This run uses the ASAP7 PDK with modified .lib files. The gates' delay, capacitance and power values were changed, so the results differ from those of the original ASAP7. The other PDK files (.lef, .gds, wire RC) are unchanged.

`config.mk`:
```
export PLATFORM = asap7
export DESIGN_NAME = rv32_seq_ctrl_flat
export DESIGN_NICKNAME = d
export VERILOG_FILES = /design/src/rtl/rv32_seq_ctrl_if.sv /design/src/rtl/rv32_seq_ctrl.sv /design/src/flat_wrapper.sv
export SDC_FILE = /design/constraint.sdc
export NUM_CORES = 1
export LEC_CHECK = 0
export BC_NLDM_LIB_FILES = /design/modified/asap7sc7p5t_AO_RVT_FF_nldm_211120.lib /design/modified/asap7sc7p5t_INVBUF_RVT_FF_nldm_220122.lib /design/modified/asap7sc7p5t_OA_RVT_FF_nldm_211120.lib /design/modified/asap7sc7p5t_SIMPLE_RVT_FF_nldm_211120.lib /design/modified/asap7sc7p5t_SEQ_RVT_FF_nldm_220123.lib
export BUFFER_PORTS_ARGS = -buffer_cell BUFx2_ASAP7_75t_R
export CAP_MARGIN = 20
export CORE_AREA = 1 1 16 16.2
export CORNER = BC
export CTS_CLUSTER_SIZE = 40
export DETAILED_ROUTE_END_ITERATION = 12
export DIE_AREA = 0 0 17 17.2
export PLACE_DENSITY_LB_ADDON = 0.25
export SLEW_MARGIN = 10
export SYNTH_ARGS = -nofsm -noshare
export SYNTH_HDL_FRONTEND = slang
export SYNTH_SLANG_ARGS = --single-unit
```
`constraint.sdc`:
```
# times in ps, capacitances in fF
create_clock -name clk -period 420 [get_ports clk]
set_input_delay 42 -clock clk [delete_from_list [all_inputs] [get_ports clk]]
set_output_delay 42 -clock clk [all_outputs]
set_load 2 [all_outputs]
```
`src/rtl/rv32_seq_ctrl_if.sv`:
```
// ----------------------------------------------------------------------------
// rv32_seq_ctrl_if
//   Shared memory bus between the RV32 sequencer and the memory system.
//   One request at a time. A request is held until mem_ready.
//
//   Signals
//     mem_valid  request present
//     mem_instr  request is an instruction fetch
//     mem_addr   byte address
//     mem_wdata  write data
//     mem_wstrb  byte write strobes (0 = read)
//     mem_ready  memory accepts / returns data this cycle
//     mem_rdata  read data, valid with mem_ready
//
//   Modports
//     master  sequencer side (drives the request, receives the response)
//     slave   memory side
// ----------------------------------------------------------------------------
interface rv32_seq_ctrl_if;
    logic        mem_valid;
    logic        mem_instr;
    logic [31:0] mem_addr;
    logic [31:0] mem_wdata;
    logic [3:0]  mem_wstrb;
    logic        mem_ready;
    logic [31:0] mem_rdata;

    modport master (
        output mem_valid,
        output mem_instr,
        output mem_addr,
        output mem_wdata,
        output mem_wstrb,
        input  mem_ready,
        input  mem_rdata
    );

    modport slave (
        input  mem_valid,
        input  mem_instr,
        input  mem_addr,
        input  mem_wdata,
        input  mem_wstrb,
        output mem_ready,
        output mem_rdata
    );
endinterface

```
`src/rtl/rv32_seq_ctrl.sv`:
```
// ----------------------------------------------------------------------------
// rv32_seq_ctrl
//   Sequencer around a combinational RV32I core. Owns the PC and the
//   instruction register. Time-shares one memory port between instruction
//   fetch and the core's single data access per instruction. Commits the PC
//   when the core reports completion and stops for good on a trap or on a
//   misaligned PC (only reset restarts it).
//
//   Parameters
//     PROGADDR_RESET  PC loaded on reset
//     TIME_DIV        csr_time advances once every TIME_DIV cycles (0 acts as 1)
//     CYCLE_INIT      reset value of csr_cycle (normally 0; a non-zero value
//                     lets the wrap of the 64-bit counter be observed quickly)
//
//   Build option
//     RV32_SEQ_COUNTERS_EN  when defined, csr_cycle/csr_time/csr_instret are
//                           real counters; when undefined they are constant 0
//                           and their registers do not exist.
//
//   Ports
//     clk, reset           clock; asynchronous active-high reset
//     bus                  memory bus (master side)
//     core_pc              current PC to the core
//     core_insn            latched instruction word
//     core_insn_valid      core_insn is being executed (EXEC state)
//     core_insn_complete   core has finished the current instruction
//     core_pc_next         PC to commit on completion
//     core_trap            core raised a trap
//     core_mem_valid/addr/wdata/wstrb  core data request
//     core_mem_ready       core data access done
//     core_mem_rdata       core data read value
//     csr_cycle/csr_time/csr_instret   64-bit counters to the core
//     halted               sequencer stopped
// ----------------------------------------------------------------------------
module rv32_seq_ctrl #(
    parameter logic [31:0] PROGADDR_RESET = 32'h0000_0000,
    parameter logic [15:0] TIME_DIV       = 16'd1,
    parameter logic [63:0] CYCLE_INIT     = 64'd0
) (
    input  logic                   clk,
    input  logic                   reset,
    rv32_seq_ctrl_if.master        bus,
    output logic [31:0]            core_pc,
    output logic [31:0]            core_insn,
    output logic                   core_insn_valid,
    input  logic                   core_insn_complete,
    input  logic [31:0]            core_pc_next,
    input  logic                   core_trap,
    input  logic                   core_mem_valid,
    input  logic [31:0]            core_mem_addr,
    input  logic [31:0]            core_mem_wdata,
    input  logic [3:0]             core_mem_wstrb,
    output logic                   core_mem_ready,
    output logic [31:0]            core_mem_rdata,
    output logic [63:0]            csr_cycle,
    output logic [63:0]            csr_time,
    output logic [63:0]            csr_instret,
    output logic                   halted
);

    typedef enum logic [1:0] {
        S_FETCH = 2'd0,
        S_EXEC  = 2'd1,
        S_HALT  = 2'd2
    } state_t;

    state_t      state_q;
    state_t      state_d;
    logic [31:0] pc_q;
    logic [31:0] insn_q;
    logic        dmem_done_q;   // data access of this instruction already finished
    logic [31:0] dmem_rdata_q;  // read data captured when the access finished early

    logic pc_misaligned;
    logic fetch_accept;
    logic data_accept;
    logic commit;

    assign pc_misaligned = |pc_q[1:0];

    // Instruction word arrives.
    assign fetch_accept = (state_q == S_FETCH) && !pc_misaligned && bus.mem_ready;

    // Data access finishes while the core still needs more cycles: remember
    // the result so the bus is released and the access is never reissued.
    assign data_accept = (state_q == S_EXEC) && !core_trap && !dmem_done_q &&
                         core_mem_valid && bus.mem_ready && !core_insn_complete;

    // A trap in the same cycle as completion wins: nothing is committed.
    assign commit = (state_q == S_EXEC) && !core_trap && core_insn_complete;

    // ------------------------------------------------------------------------
    // Next state and bus/core outputs
    // ------------------------------------------------------------------------
    always_comb begin
        // NOTE: every signal written here gets a default first, so no path
        // through the case can leave one unassigned and infer a latch.
        state_d         = state_q;
        bus.mem_valid   = 1'b0;
        bus.mem_instr   = 1'b0;
        bus.mem_addr    = 32'd0;
        bus.mem_wdata   = 32'd0;
        bus.mem_wstrb   = 4'd0;
        core_insn_valid = 1'b0;
        core_mem_ready  = 1'b0;
        core_mem_rdata  = 32'd0;

        // Outputs are gated by reset itself so the bus is quiet for the whole
        // time reset is held, not only from the first clock edge.
        if (!reset) begin
            unique case (state_q)
                S_FETCH: begin
                    if (pc_misaligned) begin
                        state_d = S_HALT;
                    end else begin
                        bus.mem_valid = 1'b1;
                        bus.mem_instr = 1'b1;
                        bus.mem_addr  = pc_q;
                        if (bus.mem_ready) begin
                            state_d = S_EXEC;
                        end
                    end
                end

                S_EXEC: begin
                    core_insn_valid = 1'b1;
                    if (core_trap) begin
                        state_d = S_HALT;
                    end else begin
                        if (core_mem_valid) begin
                            if (dmem_done_q) begin
                                core_mem_ready = 1'b1;
                                core_mem_rdata = dmem_rdata_q;
                            end else begin
                                bus.mem_valid  = 1'b1;
                                bus.mem_addr   = core_mem_addr;
                                bus.mem_wdata  = core_mem_wdata;
                                bus.mem_wstrb  = core_mem_wstrb;
                                core_mem_ready = bus.mem_ready;
                                core_mem_rdata = bus.mem_rdata;
                            end
                        end
                        if (core_insn_complete) begin
                            state_d = S_FETCH;
                        end
                    end
                end

                default: begin
                    // S_HALT: everything stays at its default until reset.
                end
            endcase
        end
    end

    // ------------------------------------------------------------------------
    // State, PC, instruction register
    // ------------------------------------------------------------------------
    always_ff @(posedge clk or posedge reset) begin
        // NOTE: registers use non-blocking assignments so each one samples the
        // values from before the edge regardless of statement order.
        if (reset) begin
            state_q     <= S_FETCH;
            pc_q        <= PROGADDR_RESET;
            insn_q      <= 32'd0;
            dmem_done_q <= 1'b0;
        end else begin
            state_q <= state_d;
            if (fetch_accept) begin
                insn_q <= bus.mem_rdata;
            end
            if (commit) begin
                pc_q        <= core_pc_next;
                dmem_done_q <= 1'b0;
            end else if (data_accept) begin
                dmem_done_q <= 1'b1;
            end
        end
    end

    // NOTE: dmem_rdata_q is a pure data register that is only looked at while
    // dmem_done_q is set, so it needs no reset.
    always_ff @(posedge clk) begin
        if (data_accept) begin
            dmem_rdata_q <= bus.mem_rdata;
        end
    end

    assign core_pc   = pc_q;
    assign core_insn = insn_q;
    assign halted    = (state_q == S_HALT);

    // ------------------------------------------------------------------------
    // Counters
    // ------------------------------------------------------------------------
`ifdef RV32_SEQ_COUNTERS_EN
    localparam logic [15:0] TIME_DIV_EFF = (TIME_DIV == 16'd0) ? 16'd1 : TIME_DIV;

    logic [63:0] cycle_q;
    logic [63:0] time_q;
    logic [63:0] instret_q;
    logic [15:0] prescale_q;

    // All counters wrap naturally at 2^64. The core reads the registered
    // values, so an instruction committing in this cycle sees the old count.
    always_ff @(posedge clk or posedge reset) begin
        if (reset) begin
            cycle_q    <= CYCLE_INIT;
            time_q     <= 64'd0;
            instret_q  <= 64'd0;
            prescale_q <= 16'd0;
        end else begin
            cycle_q <= cycle_q + 64'd1;
            if (prescale_q >= TIME_DIV_EFF - 16'd1) begin
                prescale_q <= 16'd0;
                time_q     <= time_q + 64'd1;
            end else begin
                prescale_q <= prescale_q + 16'd1;
            end
            if (commit) begin
                instret_q <= instret_q + 64'd1;
            end
        end
    end

    assign csr_cycle   = cycle_q;
    assign csr_time    = time_q;
    assign csr_instret = instret_q;
`else
    // Counters compiled out: constant zero. The parameters are still
    // referenced so both builds accept the same parameter list.
    assign csr_cycle   = CYCLE_INIT & 64'd0;
    assign csr_time    = {48'd0, TIME_DIV & 16'd0};
    assign csr_instret = 64'd0;
`endif

endmodule

```
`src/flat_wrapper.sv`:
```
// flat-port wrapper written by rule: the top's interface ports become plain ports
module rv32_seq_ctrl_flat 
#(
    parameter logic [31:0] PROGADDR_RESET = 32'h0000_0000,
    parameter logic [15:0] TIME_DIV       = 16'd1,
    parameter logic [63:0] CYCLE_INIT     = 64'd0
)
  (clk, reset, core_pc, core_insn, core_insn_valid, core_insn_complete, core_pc_next, core_trap, core_mem_valid, core_mem_addr, core_mem_wdata, core_mem_wstrb, core_mem_ready, core_mem_rdata, csr_cycle, csr_time, csr_instret, halted, bus_mem_valid, bus_mem_instr, bus_mem_addr, bus_mem_wdata, bus_mem_wstrb, bus_mem_ready, bus_mem_rdata);
  rv32_seq_ctrl_if bus_i ();
  input  logic clk;
  input  logic reset;
  output logic [31:0] core_pc;
  output logic [31:0] core_insn;
  output logic core_insn_valid;
  input  logic core_insn_complete;
  input  logic [31:0] core_pc_next;
  input  logic core_trap;
  input  logic core_mem_valid;
  input  logic [31:0] core_mem_addr;
  input  logic [31:0] core_mem_wdata;
  input  logic [3:0] core_mem_wstrb;
  output logic core_mem_ready;
  output logic [31:0] core_mem_rdata;
  output logic [63:0] csr_cycle;
  output logic [63:0] csr_time;
  output logic [63:0] csr_instret;
  output logic halted;
  output wire logic [$bits(bus_i.mem_valid)-1:0] bus_mem_valid;
  output wire logic [$bits(bus_i.mem_instr)-1:0] bus_mem_instr;
  output wire logic [$bits(bus_i.mem_addr)-1:0] bus_mem_addr;
  output wire logic [$bits(bus_i.mem_wdata)-1:0] bus_mem_wdata;
  output wire logic [$bits(bus_i.mem_wstrb)-1:0] bus_mem_wstrb;
  input wire logic [$bits(bus_i.mem_ready)-1:0] bus_mem_ready;
  input wire logic [$bits(bus_i.mem_rdata)-1:0] bus_mem_rdata;
  assign bus_mem_valid = bus_i.mem_valid;
  assign bus_mem_instr = bus_i.mem_instr;
  assign bus_mem_addr = bus_i.mem_addr;
  assign bus_mem_wdata = bus_i.mem_wdata;
  assign bus_mem_wstrb = bus_i.mem_wstrb;
  assign bus_i.mem_ready = bus_mem_ready;
  assign bus_i.mem_rdata = bus_mem_rdata;
  rv32_seq_ctrl #(.PROGADDR_RESET(PROGADDR_RESET), .TIME_DIV(TIME_DIV), .CYCLE_INIT(CYCLE_INIT)) u_core (.clk(clk), .reset(reset), .bus(bus_i), .core_pc(core_pc), .core_insn(core_insn), .core_insn_valid(core_insn_valid), .core_insn_complete(core_insn_complete), .core_pc_next(core_pc_next), .core_trap(core_trap), .core_mem_valid(core_mem_valid), .core_mem_addr(core_mem_addr), .core_mem_wdata(core_mem_wdata), .core_mem_wstrb(core_mem_wstrb), .core_mem_ready(core_mem_ready), .core_mem_rdata(core_mem_rdata), .csr_cycle(csr_cycle), .csr_time(csr_time), .csr_instret(csr_instret), .halted(halted));
endmodule
```
`asap7_excerpts/config.mk`:
```
# Excerpt of asap7/config.mk
# A value set with ?= is a default, which the design's own settings replace.
export DONT_USE_CELLS          = *x1p*_ASAP7* *xp*_ASAP7*
export DONT_USE_CELLS          += SDF* ICG*
export IO_PLACER_H             ?= M4
export IO_PLACER_V             ?= M5
export MIN_ROUTING_LAYER       ?= M2
export MIN_CLK_ROUTING_LAYER   ?= M4
export MAX_ROUTING_LAYER       ?= M7
```
`asap7_excerpts/tech.lef`:
```
# Excerpt of asap7/lef/asap7_tech_1x_201209.lef
LAYER M2
  TYPE ROUTING ;
  DIRECTION HORIZONTAL ;
  WIDTH 0.018 ;
  PITCH 0.045 0.036 ;
END M2
LAYER M3
  TYPE ROUTING ;
  DIRECTION VERTICAL ;
  PITCH 0.036 ;
  WIDTH 0.018 ;
END M3
LAYER M4
  TYPE ROUTING ;
  DIRECTION HORIZONTAL ;
  PITCH 0.048 ;
  WIDTH 0.024 ;
END M4
LAYER M5
  TYPE ROUTING ;
  DIRECTION VERTICAL ;
  PITCH 0.048 ;
  WIDTH 0.024 ;
END M5
LAYER M6
  TYPE ROUTING ;
  DIRECTION HORIZONTAL ;
  PITCH 0.064 ;
  WIDTH 0.032 ;
END M6
LAYER M7
  TYPE ROUTING ;
  DIRECTION VERTICAL ;
  PITCH 0.064 ;
  WIDTH 0.032 ;
  TYPE ROUTING ;
  DIRECTION VERTICAL ;
END M7
# Excerpt of asap7/lef/asap7sc7p5t_28_R_1x_220121a.lef
SITE asap7sc7p5t
  CLASS CORE ;
  SIZE 0.054 BY 0.270 ;
END asap7sc7p5t
```
`asap7_excerpts/setRC.tcl`:
```
# Excerpt of asap7/setRC.tcl
# kohm/um and fF/um, for estimates until the routed wires are extracted.
set_layer_rc -layer M2 -resistance 4.62311E-02 -capacitance 1.84542E-01
set_layer_rc -layer M3 -resistance 3.63251E-02 -capacitance 1.53955E-01
set_layer_rc -layer M4 -resistance 2.03083E-02 -capacitance 1.89434E-01
set_layer_rc -layer M5 -resistance 1.93005E-02 -capacitance 1.71593E-01
set_layer_rc -layer M6 -resistance 1.18619E-02 -capacitance 1.76146E-01
set_layer_rc -layer M7 -resistance 1.25311E-02 -capacitance 1.47030E-01
set_wire_rc -signal -resistance 3.23151E-02 -capacitance 1.73323E-01
set_wire_rc -clock -resistance 5.13971E-02 -capacitance 1.44549E-01
```
`asap7_excerpts/modified/cells.lib`:
```
/* modified .lib: these are not the original PDK's values */
/* Excerpt of the modified library that the flow read. Cells: for some kinds of gate, the type with
   the most instances after synthesis (run 1). Some cells of the worst setup path after layout (run
   1) are included. Delay tables are given for some arcs of that path, cut to the rows and columns
   near its slews and loads. Where several tables fit an arc's edges, the slowest sets its delay;
   tables that set no delay on this path are left out. The other tables are samples, cut to their
   first index points. Units and nominal conditions, the same in each file, are given once.
   Everything else is left out. */
/* /design/modified/asap7sc7p5t_AO_RVT_FF_nldm_211120.lib (modified) */
library (asap7sc7p5t_AO_RVT_FF_nldm_211120) {
  delay_model : table_lookup;
  capacitive_load_unit (1,ff);
  leakage_power_unit : "1pW";
  time_unit : "1ps";
  voltage_unit : "1V";
  input_threshold_pct_fall : 50;
  input_threshold_pct_rise : 50;
  nom_voltage : 0.77;
  output_threshold_pct_fall : 50;
  output_threshold_pct_rise : 50;
  slew_lower_threshold_pct_fall : 10;
  slew_lower_threshold_pct_rise : 10;
  slew_upper_threshold_pct_fall : 90;
  slew_upper_threshold_pct_rise : 90;
  lu_table_template (delay_template_7x7_x1) {
    variable_1 : input_net_transition;
    variable_2 : total_output_net_capacitance;
  }
  cell (AO21x1_ASAP7_75t_R) {
    area : 0.08748;
    leakage_power () {
      value : 77.0942;
    }
    pin (Y) {
      direction : output;
      function : "(A1 * A2) + (B)";
      timing () {
        related_pin : "A1";
        timing_sense : positive_unate;
        timing_type : combinational;
        cell_rise (delay_template_7x7_x1) {
          index_1 ("5, 10, 20");
          index_2 ("0.72, 1.44, 2.88");
          values ( \
            "10.8288, 12.8265, 16.4047", \
            "11.5999, 13.6008, 17.1743", \
            "12.8765, 14.9141, 18.5255" \
          );
        }
      }
    }
    pin (A1) {
      direction : input;
      capacitance : 0.880411;
      rise_capacitance : 0.880411;
      fall_capacitance : 0.868468;
    }
    pin (A2) {
      direction : input;
      capacitance : 0.900526;
      rise_capacitance : 0.900526;
      fall_capacitance : 0.900281;
    }
    pin (B) {
      direction : input;
      capacitance : 0.900937;
      rise_capacitance : 0.890082;
      fall_capacitance : 0.900937;
    }
  }
}
/* /design/modified/asap7sc7p5t_INVBUF_RVT_FF_nldm_220122.lib (modified) */
library (asap7sc7p5t_INVBUF_RVT_FF_nldm_211120) {
  lu_table_template (delay_template_7x7_x1) {
    variable_1 : input_net_transition;
    variable_2 : total_output_net_capacitance;
  }
  power_lut_template (power_template_7x7_x1) {
    variable_1 : input_transition_time;
    variable_2 : total_output_net_capacitance;
  }
  cell (BUFx2_ASAP7_75t_R) {
    area : 0.0729;
    leakage_power () {
      value : 63.4944;
    }
    pin (Y) {
      direction : output;
      function : "A";
      timing () {
        related_pin : "A";
        timing_sense : positive_unate;
        timing_type : combinational;
        cell_fall (delay_template_7x7_x1) {
          index_1 ("10, 20");
          index_2 ("1.44, 2.88");
          values ( \
            "17.7389, 20.3492", \
            "21.4271, 24.0477" \
          );
        }
      }
      internal_power () {
        related_pin : "A";
        rise_power (power_template_7x7_x1) {
          index_1 ("5, 10, 20");
          index_2 ("1.44, 2.88");
          values ( \
            "0.250091, 0.261504", \
            "0.242605, 0.252543", \
            "0.236249, 0.243192" \
          );
        }
      }
    }
    pin (A) {
      direction : input;
      capacitance : 0.530879;
      rise_capacitance : 0.530879;
      fall_capacitance : 0.53057;
    }
  }
  cell (INVx1_ASAP7_75t_R) {
    area : 0.04374;
    leakage_power () {
      value : 21.8529;
    }
    pin (Y) {
      direction : output;
      function : "!A";
    }
    pin (A) {
      direction : input;
      capacitance : 0.779436;
      rise_capacitance : 0.779393;
      fall_capacitance : 0.779436;
    }
  }
  cell (INVx2_ASAP7_75t_R) {
    area : 0.05832;
    pin (Y) {
      direction : output;
      function : "!A";
      timing () {
        related_pin : "A";
        timing_sense : negative_unate;
        timing_type : combinational;
        cell_rise (delay_template_7x7_x1) {
          index_1 ("10, 20, 40");
          index_2 ("23.04, 46.08");
          values ( \
            "40.3906, 75.1752", \
            "44.3271, 79.0517", \
            "52.5604, 87.3361" \
          );
        }
      }
    }
    pin (A) {
      direction : input;
      capacitance : 1.50531;
      rise_capacitance : 1.50422;
      fall_capacitance : 1.50531;
    }
  }
}
/* /design/modified/asap7sc7p5t_OA_RVT_FF_nldm_211120.lib (modified) */
library (asap7sc7p5t_OA_RVT_FF_nldm_211120) {
  lu_table_template (delay_template_7x7_x1) {
    variable_1 : input_net_transition;
    variable_2 : total_output_net_capacitance;
  }
  power_lut_template (power_template_7x7_x1) {
    variable_1 : input_transition_time;
    variable_2 : total_output_net_capacitance;
  }
  cell (OA211x2_ASAP7_75t_R) {
    area : 0.11664;
    pin (Y) {
      direction : output;
      function : "(A1 * B * C) + (A2 * B * C)";
      timing () {
        related_pin : "C";
        timing_sense : positive_unate;
        timing_type : combinational;
        when : "(A1 * A2 * B)";
        cell_fall (delay_template_7x7_x1) {
          index_1 ("10, 20");
          index_2 ("1.44, 2.88, 5.76");
          values ( \
            "46.7331, 51.4889, 59.0313", \
            "52.0806, 56.8445, 64.3622" \
          );
        }
      }
    }
    pin (A1) {
      direction : input;
      capacitance : 0.703516;
      rise_capacitance : 0.697631;
      fall_capacitance : 0.703516;
    }
    pin (A2) {
      direction : input;
      capacitance : 0.741545;
      rise_capacitance : 0.741087;
      fall_capacitance : 0.741545;
    }
    pin (B) {
      direction : input;
      capacitance : 0.568122;
      rise_capacitance : 0.568122;
      fall_capacitance : 0.559378;
    }
    pin (C) {
      direction : input;
      capacitance : 0.581439;
      rise_capacitance : 0.581439;
      fall_capacitance : 0.570885;
    }
  }
  cell (OA21x2_ASAP7_75t_R) {
    area : 0.10206;
    leakage_power () {
      value : 92.3465;
    }
    pin (Y) {
      direction : output;
      function : "(A1 * B) + (A2 * B)";
      internal_power () {
        related_pin : "B";
        when : "(!A1 * A2)";
        rise_power (power_template_7x7_x1) {
          index_1 ("5, 10");
          index_2 ("1.44, 2.88, 5.76");
          values ( \
            "0.192357, 0.201259, 0.211179", \
            "0.18713, 0.195441, 0.205888" \
          );
        }
      }
    }
    pin (A1) {
      direction : input;
      capacitance : 0.803864;
      rise_capacitance : 0.793156;
      fall_capacitance : 0.803864;
    }
    pin (A2) {
      direction : input;
      capacitance : 0.843037;
      rise_capacitance : 0.843037;
      fall_capacitance : 0.842947;
    }
    pin (B) {
      direction : input;
      capacitance : 0.827217;
      rise_capacitance : 0.827217;
      fall_capacitance : 0.818028;
    }
  }
}
/* /design/modified/asap7sc7p5t_SIMPLE_RVT_FF_nldm_211120.lib (modified) */
library (asap7sc7p5t_SIMPLE_RVT_FF_nldm_250407) {
  lu_table_template (delay_template_7x7) {
    variable_1 : input_net_transition;
    variable_2 : total_output_net_capacitance;
  }
  cell (AND3x1_ASAP7_75t_R) {
    area : 0.08748;
    cell_leakage_power : 67.7064;
    leakage_power () {
      value : 67.7064;
    }
    pin (Y) {
      direction : output;
      function : "(A * B * C)";
      timing () {
        related_pin : "A";
        timing_sense : positive_unate;
        timing_type : combinational;
        cell_rise (delay_template_7x7) {
          index_1 ("5, 10");
          index_2 ("0.72, 1.44, 2.88");
          values ( \
            "17.6378, 20.5044, 25.3993", \
            "19.044, 21.8946, 26.7819" \
          );
        }
      }
    }
    pin (A) {
      direction : input;
      capacitance : 0.659855;
      rise_capacitance : 0.658946;
      fall_capacitance : 0.659855;
    }
    pin (B) {
      direction : input;
      capacitance : 0.618571;
      rise_capacitance : 0.618571;
      fall_capacitance : 0.607289;
    }
    pin (C) {
      direction : input;
      capacitance : 0.651871;
      rise_capacitance : 0.651871;
      fall_capacitance : 0.639813;
    }
  }
  cell (NAND2x1_ASAP7_75t_R) {
    area : 0.08748;
    cell_leakage_power : 81.0553;
    leakage_power () {
      value : 81.0553;
    }
    pin (Y) {
      direction : output;
      function : "(!A) + (!B)";
      timing () {
        related_pin : "A";
        timing_sense : negative_unate;
        timing_type : combinational;
        cell_fall (delay_template_7x7) {
          index_1 ("80, 160, 320");
          index_2 ("0.72, 1.44");
          values ( \
            "11.645, 15.5216", \
            "11.2421, 16.7212", \
            "7.25524, 14.8402" \
          );
        }
      }
    }
    pin (A) {
      direction : input;
      capacitance : 1.31636;
      rise_capacitance : 1.31636;
      fall_capacitance : 1.27528;
    }
    pin (B) {
      direction : input;
      capacitance : 1.31827;
      rise_capacitance : 1.31631;
      fall_capacitance : 1.31827;
    }
  }
  cell (OR4x1_ASAP7_75t_R) {
    area : 0.10206;
    cell_leakage_power : 39.6083;
    leakage_power () {
      value : 39.6083;
    }
    pin (Y) {
      direction : output;
      function : "(A) + (B) + (C) + (D)";
      timing () {
        related_pin : "A";
        timing_sense : positive_unate;
        timing_type : combinational;
        cell_rise (delay_template_7x7) {
          index_1 ("5, 10, 20");
          index_2 ("0.72, 1.44, 2.88");
          values ( \
            "11.5795, 13.9703, 18.4542", \
            "13.234, 15.6277, 20.1247", \
            "15.5146, 17.9561, 22.4914" \
          );
        }
      }
    }
    pin (A) {
      direction : input;
      capacitance : 0.867148;
      rise_capacitance : 0.867148;
      fall_capacitance : 0.865102;
    }
    pin (B) {
      direction : input;
      capacitance : 0.810011;
      rise_capacitance : 0.79483;
      fall_capacitance : 0.810011;
    }
    pin (C) {
      direction : input;
      capacitance : 0.808281;
      rise_capacitance : 0.791559;
      fall_capacitance : 0.808281;
    }
    pin (D) {
      direction : input;
      capacitance : 0.832185;
      rise_capacitance : 0.814004;
      fall_capacitance : 0.832185;
    }
  }
  cell (TIEHIx1_ASAP7_75t_R) {
    area : 0.04374;
    cell_leakage_power : 0.691877;
    leakage_power () {
      value : 0.691877;
    }
    pin (H) {
      direction : output;
      function : "1";
    }
  }
}
/* /design/modified/asap7sc7p5t_SEQ_RVT_FF_nldm_220123.lib (modified) */
library (asap7sc7p5t_SEQ_RVT_FF_nldm_220123) {
  lu_table_template (delay_template_7x7) {
    variable_1 : input_net_transition;
    variable_2 : total_output_net_capacitance;
  }
  power_lut_template (passive_power_template_7x1) {
    variable_1 : input_transition_time;
  }
  cell (DFFASRHQNx1_ASAP7_75t_R) {
    area : 0.37908;
    leakage_power () {
      value : 158.257;
    }
    pin (QN) {
      direction : output;
      function : "IQN";
      timing () {
        related_pin : "CLK";
        timing_sense : non_unate;
        timing_type : rising_edge;
        cell_fall (delay_template_7x7) {
          index_1 ("20, 40, 80");
          index_2 ("1.44, 2.88");
          values ( \
            "41.6397, 47.5222", \
            "45.4963, 51.3701", \
            "50.6189, 56.4961" \
          );
        }
      }
    }
    pin (CLK) {
      direction : input;
      capacitance : 0.719507;
      rise_capacitance : 0.719507;
      fall_capacitance : 0.71923;
      internal_power () {
        when : "(!D * !RESETN * !SETN * !QN)";
        rise_power (passive_power_template_7x1) {
          index_1 ("5, 10, 20");
          values ( \
            "0.391365, 0.385702, 0.380217" \
          );
        }
      }
    }
    pin (D) {
      direction : input;
      capacitance : 0.891503;
      rise_capacitance : 0.891503;
      fall_capacitance : 0.887331;
    }
    pin (RESETN) {
      direction : input;
      capacitance : 1.14816;
      rise_capacitance : 1.14816;
      fall_capacitance : 1.14443;
    }
    pin (SETN) {
      direction : input;
      capacitance : 1.66518;
      rise_capacitance : 1.66182;
      fall_capacitance : 1.66518;
    }
    ff (IQN,IQNN) {
      clear : "!SETN";
      clocked_on : "CLK";
      next_state : "!D";
      preset : "!RESETN";
    }
  }
}
```
(results with the modified .lib)
* The excerpt's cells in the synthesized netlist (run 1) *
cells by type
  cell type                      count  area of all instances (µm²)
  BUFx2                          226    16.475
  INVx1                          99     4.330
  OA21x2                         98     10.002
  NAND2x1                        97     8.486
  DFFASRHQNx1                    67     25.398
  AND3x1                         42     3.674
  AO21x1                         34     2.974
  OA211x2                        32     3.732
  INVx2                          2      0.117
  OR4x1                          1      0.102
  TIEHIx1                        1      0.044
  types not in the excerpt (12)  92     16.271
  total                          791    91.606

* Cell delays on the worst setup path of the routed design (run 1) *
Extracted parasitics: loads include the wires, and delays are computed at the effective capacitance, not at the whole load.

launch
  path kind = reg2out
  launch clock arrival = 60.4 ps

arcs
  cell type    pins       edge in and out  input wire delay (ps)  slew at the input (ps)  fanout  load (fF)  arc delay (ps)  arrival at the output (ps)
  DFFASRHQNx1  CLK to QN  rise to fall     0.0                    31.5                    2       2.34       47.4            107.8
  INVx2        A to Y     fall to rise     0.2                    22.8                    27      29.89      51.4            159.4
  BUFx6f       A to Y     rise to rise     7.8                    115.6                   40      45.95      47.0            214.3
  NAND2x1      A to Y     rise to fall     16.0                   82.2                    1       0.62       11.1            241.3
  OA211x2      C to Y     fall to fall     0.0                    16.1                    1       0.74       47.7            289.0
  BUFx2        A to Y     fall to fall     0.1                    16.4                    1       2.77       22.3            311.4

at the end point
  arrival = 311.9 ps
  required time = 378.0 ps
  setup slack = 66.1 ps

(results with the modified .lib)
==> results of run 1 <==
-- worst min-delay path by stage --
stage / from / to
after global routing: core_pc_next[6] / u_core.core_pc[6]$_DFFE_PP0P_
after floorplan: bus_mem_rdata[31] / u_core.dmem_rdata_q[31]$_DFFE_PP_
after detailed placement: u_core.dmem_rdata_q[31]$_DFFE_PP_ / u_core.dmem_rdata_q[31]$_DFFE_PP_
after global placement: u_core.dmem_rdata_q[31]$_DFFE_PP_ / u_core.dmem_rdata_q[31]$_DFFE_PP_
after CTS: core_pc_next[20] / u_core.core_pc[20]$_DFFE_PP0P_
final: core_pc_next[30] / u_core.core_pc[30]$_DFFE_PP0P_
-- layer usage --
layer  wire length, um  part of all wire  up-vias
M1                   -                 -     2809
M2                 796              0.32     3783
M3                1060              0.43      695
M4                 367              0.15      273
M5                 234             0.095        0
M6                   0                 0        0
M7                   0                 0        -
-- critical path: cells and delay by family, from the launching register on --
kind                   cells  cell delay, ps
flip-flops                 1              47
AND/OR/NAND/NOR            1              11
AO/OA/AOI/OAI              1              48
buffers and inverters      3             121
-- area by class of cell --
cell class	instances	area (um2)
clock buffer	10	1.04
clock inverter	6	0.773
fill	1300	112
inverter	101	4.46
multi-input combinational	343	33.8
sequential	99	34.7
tap	112	3.27
tie	259	11.3
timing repair buffer	329	24.6
-- power groups by stage --
| stage | sequential [mW] | clock (mW) | combinational [mW] |
|---|---|---|---|
| 6_report | 0.382 | 0.243 | 0.115 |
| 5_1_grt | 0.382 | 0.256 | 0.121 |
| 4_1_cts | 0.382 | 0.247 | 0.111 |
| 3_5_place_dp | 0.395 | 0 | 0.110 |
| 3_3_place_gp | 0.395 | 0 | 0.110 |
| 2_1_floorplan | 0.395 | 0 | 0.106 |
-- registers in the layout, indices dropped and copies added (netlist names) --
name                 cells
u_core.state_q           2
u_core.dmem_rdata_q     32
u_core.core_pc          32
u_core.dmem_done_q       1
u_core.core_insn        32
-- kinds of logic (layout without fill, tap and decap cells) --
family,Yosys count,count (layout),share of synthesized area
other,2,259,0.000955
AO/OA/AOI/OAI,197,197,0.224
flip-flops,99,99,0.379
buffers and inverters,347,446,0.252
AND/OR/NAND/NOR,146,146,0.144
-- stage by stage --
step / utilization / instance area (um2) / hold slack [ps] / worst slack, ps
floorplan: - / 103 / 45.4 / 72.6
global placement: 0.492 / 111 / 49.2 / 140
detailed placement: 0.492 / 111 / 49.3 / 139
CTS: 0.500 / 113 / 1.07 / 71.5
global route: 0.504 / 114 / 0.0641 / 55.1
finish: 0.504 / 114 / 4.16 / 66.1
-- cell usage in the layout (no fill, tap or decap), types with 9 or more instances in the layout --
| cell type | instances |
|---|---|
| TIELOx1 | 192 |
| NAND2x1 | 97 |
| INVx1 | 98 |
| BUFx2 | 317 |
| TIEHIx1 | 67 |
| OA21x2 | 98 |
| AO21x1 | 34 |
| AND3x1 | 40 |
| DFFHQNx1 | 32 |
| OA211x2 | 32 |
| DFFASRHQNx1 | 67 |
| BUFx4 | 9 |
| AO32x1 | 30 |
-- timing repair --
| action | in CTS | in global routing |
|---|---|---|
| hold endpoints to repair | 1 | 10 |
| setup buffers | 0 | 0 |
| hold buffers | 1 | 10 |
==> impl_metrics.tcl, run 1 <==
set metrics [dict create \
    die_w_um 17 \
    gp_congestion 0.560 \
    worstReg2RegEnd "u_core.core_pc[11]$_DFFE_PP0P_" \
    grt_use_m2 0.197 \
    criticalPathCategory "register to primary output" \
    pwr-share-seq 0.516 \
    power_density_nw_per_um2 6490 \
    async_flop_share 0.677 \
    m3_usage 0.169 \
    synth_common_cells "BUFx2 (226), INVx1 (99), OA21x2 (98)" \
    slowest_stage "INVx2" \
    dr.pass1.iters 4 \
    slew_violations 0 \
    drc 0 \
    critPathArrivalTime_ps 312 \
    yosysUniqueCellTypes 23 \
    clock_tree.buffer_depth 2 \
    intPower_mw 0.495 \
    finClkSkew_ps 5.48 \
    p_comb_frac 0.156 \
    grt_overflow 0 \
    initial_core_util 0.405 \
    slowest_delay_ps 51 \
    p_leak_nw 59.9 \
    period_needed_ps 354 \
    min_path_type "primary input to register" \
    avgSynthCellArea_um2 0.116 \
    yosys.area.top_type_share 0.277 \
    status "finished clean" \
    r2r-start "u_core.state_q[1]$_DFFE_PP0P_" \
    syn_to_final_growth_pct 24.4 \
    fmax_mhz 2830 \
    irDropWorstVdd_mv 2.31 \
    htreeDepth 3 \
    tightest_slew_ps 187 \
    final_antenna_net_count 0 \
    seq_area_frac_synth 0.379 \
    avgViaCountPerCell 6.00 \
    tns_ps 0 \
    synth_seq_cells 99 \
    drt_iter0_drc 203 \
    synth.area.top_cells "DFFASRHQNx1 (28%), BUFx2 (18%), OA21x2 (11%)" \
    cp.required_ps 378 \
    die_area_um2 292 \
    syn_inst 791 \
    grt_max_degree 72 \
    drive_above_1_share 0.423 \
    setup_violations 0 \
    grt.busiest_layer "M2" \
    switching_share 0.331 \
    final_nets 1280 \
    grt.m4_usage 0.0472 \
    yosysMostFrequentCell "BUFx2" \
    synth.cell_area_um2 91.6 \
    power.switching_mw 0.244 \
    clock_latency_ps 62 \
    crit_path_end "core_mem_rdata[3]" \
    hold_violations 0 \
    synth_top_cell_by_area "DFFASRHQNx1" \
    root_buffer "BUFx4" \
    rows 56 \
    r2r_cells 5 \
    rsz0062_at_grt "no" \
    cp-startpoint "u_core.dmem_done_q$_DFFE_PP0P_" \
    num_antenna_cells 0 \
    cts_tree "built" \
    crit_path_end_kind "primary output" \
    die_h_um 17.2 \
    hold-path-cell-count 2 \
    relSlewSlack 0.416 \
    vias 7560 \
    synth_warnings 1 \
    cts_resized 0 \
    critical_path.cell_chain "INVx2 > BUFx6f > NAND2x1 > OA211x2 > BUFx2" \
    grt_usage 0.0948 \
    power_frac_clock 0.328 \
    clock_sinks 99 \
    finalWirelength_um 2460 \
    place_inst 1232 \
    core_um2 226 \
    cts_made_buffers 9 \
    dpl.hpwl_um 1960 \
    routedWlPerCell_um 1.95 \
    synth_ff_type "DFFASRHQNx1" \
    clk_pin_slew_worst_paths_ps 34 \
    stdcell_count 1259 \
    worst-path-max-fanout 40 \
    ios 499 \
    first_global_vias 7145 \
    maxCapViolCount 0 \
    port_buffers 306 \
    total_power_mw 0.739 \
    fin_crit_sh 0.843 \
    r2r_slack_ps 116 \
    grt_first_pass_wirelength_um 3580 \
    startpoint_type "register" \
]
(Power assumes the default switching activity.)
==> inputs of run 2 (changes only) <==
--- a/config.mk
+++ b/config.mk
@@ -5,14 +5,14 @@
 export SDC_FILE = /design/constraint.sdc
 export NUM_CORES = 1
 export LEC_CHECK = 0
+export ABC_AREA = 1
 export BC_NLDM_LIB_FILES = /design/modified/asap7sc7p5t_AO_RVT_FF_nldm_211120.lib /design/modified/asap7sc7p5t_INVBUF_RVT_FF_nldm_220122.lib /design/modified/asap7sc7p5t_OA_RVT_FF_nldm_211120.lib /design/modified/asap7sc7p5t_SIMPLE_RVT_FF_nldm_211120.lib /design/modified/asap7sc7p5t_SEQ_RVT_FF_nldm_220123.lib
 export BUFFER_PORTS_ARGS = -buffer_cell BUFx2_ASAP7_75t_R
 export CAP_MARGIN = 20
-export CORE_AREA = 1 1 16 16.2
+export CORE_UTILIZATION = 41
 export CORNER = BC
 export CTS_CLUSTER_SIZE = 40
 export DETAILED_ROUTE_END_ITERATION = 12
-export DIE_AREA = 0 0 17 17.2
 export PLACE_DENSITY_LB_ADDON = 0.25
 export SLEW_MARGIN = 10
 export SYNTH_ARGS = -nofsm -noshare
==> constraint.sdc (replaced) <==
# times in ps, capacitances in fF
create_clock -name clk -period 290 [get_ports clk]
set_input_delay 29 -clock clk [delete_from_list [all_inputs] [get_ports clk]]
set_output_delay 29 -clock clk [all_outputs]
set_load 2 [all_outputs]
(results with the modified .lib)
==> run 2 against run 1 <==
Final cell count rose by 18%. Critical path depth up 1. Combinational power increased to 13 times the previous value. Register-to-register slack got worse by 55 ps. Sequential share of layout area decreased by 4.2 points. Via count up 16%. Clock skew is 0.89 ps lower. Total power rose to 4.0 times the previous value. Synthesized area grew 11%.
==> impl_metrics.tcl, run 2 <==
set metrics [dict create \
    synth_common_cells "BUFx2 (222), INVx1 (132), AOI21x1 (101)" \
    die_h_um 17.7 \
    yosysUniqueCellTypes 23 \
    vias 8801 \
    clock_latency_ps 62 \
    drt_iter0_drc 157 \
    criticalPathCategory "register to primary output" \
    cts_made_buffers 9 \
    final_nets 1509 \
    min_path_type "primary input to register" \
    final_antenna_net_count 0 \
    drc 0 \
    intPower_mw 1.75 \
    synth_warnings 1 \
    routedWlPerCell_um 1.95 \
    grt_usage 0.109 \
    synth.cell_area_um2 101 \
    power.switching_mw 1.18 \
    finClkSkew_ps 4.59 \
    rows 57 \
    whs_ps 3.39 \
    period_needed_ps 279 \
    initial_core_util 0.420 \
    p_comb_frac 0.491 \
    num-fill-cells 1382 \
    hold_violations 0 \
    fin_crit_sh 0.962 \
    grt_overflow 0 \
    synth_ff_type "DFFASRHQNx1" \
    syn_inst 901 \
    yosys.area.top_type_share 0.251 \
    root_buffer "BUFx4" \
    p_leak_nw 59.1 \
    avgSynthCellArea_um2 0.112 \
    irDropWorstVdd_mv 7.53 \
    power_frac_clock 0.131 \
    wl_m2_um 985 \
    rsz0062_at_grt "no" \
    synth_top_cell_by_area "DFFASRHQNx1" \
    grt_first_pass_wirelength_um 4420 \
    gp_congestion 0.643 \
    maxCapViolCount 0 \
    tightest_slew_ps 163 \
    grt.busiest_layer "M2" \
    route.m3.wl_um 1310 \
    grt.m4_usage 0.0613 \
    yosysMostFrequentCell "BUFx2" \
    dr.pass1.iters 4 \
    die_w_um 17.7 \
    fmax_mhz 3580 \
    ios 499 \
    clk_pin_slew_worst_paths_ps 34 \
    switching_share 0.403 \
    setup_violations 0 \
    die_area_um2 314 \
    synth.area.top_cells "DFFASRHQNx1 (25%), BUFx2 (16%), AOI21x1 (12%)" \
    core_um2 241 \
    cp.required_ps 261 \
    clock_tree.buffer_depth 2 \
    layout_commonest_cell "BUFx2" \
    slew_violations 0 \
    grt_max_degree 70 \
    finalWirelength_um 2900 \
    worst-path-max-fanout 19 \
    num_antenna_cells 0 \
    m3_usage 0.209 \
    clock_sinks 99 \
    critPathArrivalTime_ps 250 \
    power_density_nw_per_um2 22300 \
    synth_seq_cells 99 \
    htreeDepth 3 \
    seq_area_frac_synth 0.343 \
    pwr-share-seq 0.377 \
    syn_to_final_growth_pct 30.2 \
    dpl.hpwl_um 2250 \
    async_flop_share 0.677 \
    avgViaCountPerCell 5.91 \
    relSlewSlack 0.491 \
    first_global_vias 8570 \
    status "finished clean" \
    crit_path_end_kind "primary output" \
    tns_ps 0 \
    port_buffers 306 \
    most-common-layout-cells "BUFx2 (423), TIELOx1 (192), INVx1 (131)" \
    route.m4.wl_um 403 \
    cts_tree "built" \
    drive_above_1_share 0.382 \
    startpoint_type "register" \
    grt_use_m2 0.220 \
]
run 2: layout make-up:
cell class | count | area [um2] | area share
tie cells | 259 | 11.3 | 0.0859
clock inverters | 6 | 1.08 | 0.00818
flip-flops and latches | 99 | 34.7 | 0.263
multi-input cells | 416 | 40.2 | 0.304
clock buffers | 10 | 1.15 | 0.00873
repair buffers | 451 | 34.1 | 0.259
well taps | 114 | 3.32 | 0.0252
inverters | 135 | 5.98 | 0.0453
run 2: critical path, cell delays in order, from the launching register on:
cell and delay (ps):
DFFASRHQNx1 44, AND2x2 26, AND2x4 29, BUFx6f 28
AND3x1 26, AO21x1 12, BUFx2 18
run 2: timing repair:
| action | 4_1_cts | 5_1_grt |
|---|---|---|
| cloned | 1 | 0 |
| gates resized for setup | 3 | 2 |
| setup endpoints to repair | 87 | 67 |
| hold endpoints to repair | 96 | 7 |
| hold buffers | 110 | 7 |
| pin swaps | 1 | 0 |
| setup buffers | 3 | 2 |
run 2: stage by stage:
| step | setup slack (ps) | util | cells | total power, mW | cell area (um2) |
|---|---|---|---|---|---|
| 2_1_floorplan | 14.0 | - | 1158 | 2.26 | 113 |
| 3_3_place_gp | 58.7 | 0.499 | 1351 | 2.51 | 120 |
| 3_5_place_dp | 57.3 | 0.499 | 1351 | 2.53 | 120 |
| 4_1_cts | 0.103 | 0.544 | 1481 | 2.94 | 131 |
| 5_1_grt | 0.711 | 0.547 | 1490 | 3.03 | 132 |
| 6_report | 11.0 | 0.547 | 1490 | 2.94 | 132 |
run 2: worst paths after layout:
check	start	endpoint	slack, ps	cells after the start
max in group asynchronous	reset	u_core.core_insn[27]$_DFFE_PP0P_	180	4
min reg2reg	u_core.dmem_rdata_q[19]$_DFFE_PP_	u_core.dmem_rdata_q[19]$_DFFE_PP_	46	3
max reg2reg	u_core.state_q[0]$_DFFE_PP0P_	u_core.dmem_rdata_q[11]$_DFFE_PP_	61	6
min in group asynchronous	reset	u_core.core_pc[28]$_DFFE_PP0P_	8	3
max	u_core.core_pc[1]$_DFFE_PP0P_	bus_mem_addr[10]	11	6
min	bus_mem_rdata[11]	u_core.dmem_rdata_q[11]$_DFFE_PP_	3	4
run 2: kinds of logic (layout without fill, tap and decap cells):
group,after synthesis,count (layout),synth area share
buffers and inverters,385,602,0.262
and+or+nand+nor,217,218,0.193
AOI/OAI and AO/OA,198,198,0.202
other,2,259,0.000864
DFF,99,99,0.343
run 2: power groups by stage:
stage	clock network (mW)	logic [mW]	registers (mW)
2_1_floorplan	0	1.14	1.12
6_report	0.386	1.44	1.11
3_5_place_dp	0	1.39	1.13
5_1_grt	0.405	1.51	1.12
4_1_cts	0.391	1.44	1.11
3_3_place_gp	0	1.39	1.13
run 2: layer usage:
metal / up-vias / share of wire
M1: 3301 / -
M2: 4372 / 0.34
M3: 841 / 0.45
M4: 283 / 0.14
M5: 2 / 0.069
M6: 2 / 0
M7: - / 0
==> inputs of run 3 (changes only) <==
--- a/config.mk
+++ b/config.mk
@@ -9,7 +9,9 @@
 export BC_NLDM_LIB_FILES = /design/modified/asap7sc7p5t_AO_RVT_FF_nldm_211120.lib /design/modified/asap7sc7p5t_INVBUF_RVT_FF_nldm_220122.lib /design/modified/asap7sc7p5t_OA_RVT_FF_nldm_211120.lib /design/modified/asap7sc7p5t_SIMPLE_RVT_FF_nldm_211120.lib /design/modified/asap7sc7p5t_SEQ_RVT_FF_nldm_220123.lib
 export BUFFER_PORTS_ARGS = -buffer_cell BUFx2_ASAP7_75t_R
 export CAP_MARGIN = 20
-export CORE_UTILIZATION = 41
+export CELL_PAD_IN_SITES_DETAIL_PLACEMENT = 0
+export CELL_PAD_IN_SITES_GLOBAL_PLACEMENT = 2
+export CORE_UTILIZATION = 22
 export CORNER = BC
 export CTS_CLUSTER_SIZE = 40
 export DETAILED_ROUTE_END_ITERATION = 12
(results with the modified .lib)
==> run 3 against run 2 <==
Clock skew shrank 0.83 ps. Sequential power is essentially flat. Die area grew 75%. Largest cell class unchanged. Global-route usage shrank 3.7 points. Critical path type unchanged. Count of clock-buffer cells in the layout is the same. Critical endpoint is now core_mem_rdata[18].
==> impl_metrics.tcl, run 3 (synthesis results as in run 2) <==
set metrics [dict create \
    most-common-layout-cells "BUFx2 (372), TIELOx1 (192), INVx1 (131)" \
    rsz0062_at_grt "yes" \
    final_antenna_net_count 0 \
    finClkSkew_ps 3.77 \
    cp.required_ps 261 \
    min_path_type "primary input to register" \
    cts_tree "built" \
    grt_first_pass_wirelength_um 4820 \
    finalWirelength_um 3290 \
    crit_path_end_kind "primary output" \
    first_global_vias 8269 \
    clk_pin_slew_worst_paths_ps 22 \
    setup_violations 0 \
    r2r_cells 6 \
    fmax_mhz 3570 \
    slew_violations 0 \
    startpoint_type "register" \
    num_antenna_cells 0 \
    place_ws_ps 41.3 \
    grt_usage 0.0712 \
    cp-startpoint "u_core.state_q[0]$_DFFE_PP0P_" \
    die_area_um2 550 \
    initial_core_util 0.222 \
    htreeDepth 3 \
    rows 79 \
    power_density_nw_per_um2 23000 \
    crit_path_end "core_mem_rdata[18]" \
    drt_iter0_drc 88 \
    routedWlPerCell_um 2.21 \
    irDropWorstVdd_mv 5.29 \
    port_buffers 306 \
    die_w_um 23.5 \
    syn_to_final_growth_pct 28.4 \
    clock_latency_ps 54 \
    worst-path-max-fanout 24 \
    clock_sinks 99 \
    fin_crit_sh 0.966 \
    status "finished clean" \
    die_h_um 23.5 \
    critPathArrivalTime_ps 251 \
    cts_made_buffers 9 \
    gp_congestion 0.574 \
    final_nets 1465 \
    relSlewSlack 0.509 \
    grt_max_degree 61 \
    dpl.hpwl_um 2560 \
    r2r-start "u_core.state_q[1]$_DFFE_PP0P_" \
    grt_overflow 0 \
    core_um2 456 \
    drc 0 \
    vias 8361 \
    drive_above_1_share 0.362 \
    tightest_slew_ps 157 \
    root_buffer "BUFx8" \
    period_needed_ps 280 \
    avgViaCountPerCell 5.61 \
    clock_tree.buffer_depth 2 \
    criticalPathCategory "register to primary output" \
    r2r_slack_ps 35 \
    maxCapViolCount 0 \
    layout_setup_ws_ps 9.95 \
    ios 499 \
    hold_violations 0 \
    worstReg2RegEnd "u_core.dmem_done_q$_DFFE_PP0P_" \
    dr.pass1.iters 3 \
    layout_commonest_cell "BUFx2" \
    tns_ps 0 \
    p_leak_nw 58.1 \
]
==> run 3: changes by cell type in the layout (fill, tap and decap cells not counted), sizes merged <==
cell,previous run,this run
BUF,461,417
CKINVDC,2,0
INV,139,141
==> run 3: worst min path at each step <==
stage	from	cells after the start	slack, ps	to
6_report	bus_mem_rdata[21]	4	9	u_core.dmem_rdata_q[21]$_DFFE_PP_
3_3_place_gp	reset	2	41	u_core.dmem_done_q$_DFFE_PP0P_
5_1_grt	bus_mem_rdata[21]	4	5	u_core.dmem_rdata_q[21]$_DFFE_PP_
2_1_floorplan	bus_mem_rdata[0]	2	33	u_core.dmem_rdata_q[0]$_DFFE_PP_
4_1_cts	bus_mem_rdata[24]	4	5	u_core.dmem_rdata_q[24]$_DFFE_PP_
3_5_place_dp	reset	2	42	u_core.dmem_done_q$_DFFE_PP0P_
==> run 3: worst max-delay path: stages (launching register included) <==
cell and delay, ps:
DFFASRHQNx1 45, INVx2 16, AND3x4 28, NAND3x2 10
BUFx10 29, AOI21x1 18, BUFx2 22
==> run 3: repair_timing <==
| item | in CTS | in global routing |
|---|---|---|
| endpoints found under the hold margin | 80 | 0 |
| hold buffers | 66 | 0 |
| pin swaps | 0 | 0 |
| gates resized for setup | 3 | 1 |
| setup endpoints to repair | 73 | 55 |
| setup buffers | 2 | 3 |
| cloned | 1 | 0 |
==> run 3: layer usage <==
layer  wire length (um)  part of all wire  global-route usage
M6                    0                 0                   0
M4                  420              0.13              0.0460
M5                  211             0.064              0.0293
M2                 1270              0.39               0.150
M3                 1390              0.42               0.128
M7                    0                 0                   0
==> run 3: cell type report <==
type | instances | area [um2]
Clock inverter | 6 | 0.452
Timing Repair Buffer | 407 | 30.9
Sequential cell | 99 | 34.7
Tap cell | 158 | 4.61
Clock buffer | 10 | 1.72
Multi-Input combinational cell | 416 | 40.3
Inverter | 135 | 5.98
Fill cell | 2328 | 326
Tie cell | 259 | 11.3
==> run 3: power by group <==
group | total, mW | switching (mW) | internal [mW]
registers | 1.11 | 0.0823 | 1.02
clock network | 0.428 | 0.245 | 0.183
logic | 1.45 | 0.853 | 0.598
total | 2.98 | 1.18 | 1.80
==> run 3: per-stage QoR <==
| stage | power (mW) | hold slack [ps] | instance area (um2) | util | cells |
|---|---|---|---|---|---|
| after floorplan | 2.26 | 33.4 | 113 | - | 1158 |
| after global placement | 2.55 | 41.2 | 122 | 0.268 | 1402 |
| after detailed placement | 2.55 | 41.5 | 122 | 0.268 | 1402 |
| after CTS | 3.01 | 5.23 | 130 | 0.284 | 1487 |
| after global routing | 3.10 | 5.46 | 130 | 0.285 | 1490 |
| final | 2.98 | 9.11 | 130 | 0.285 | 1490 |
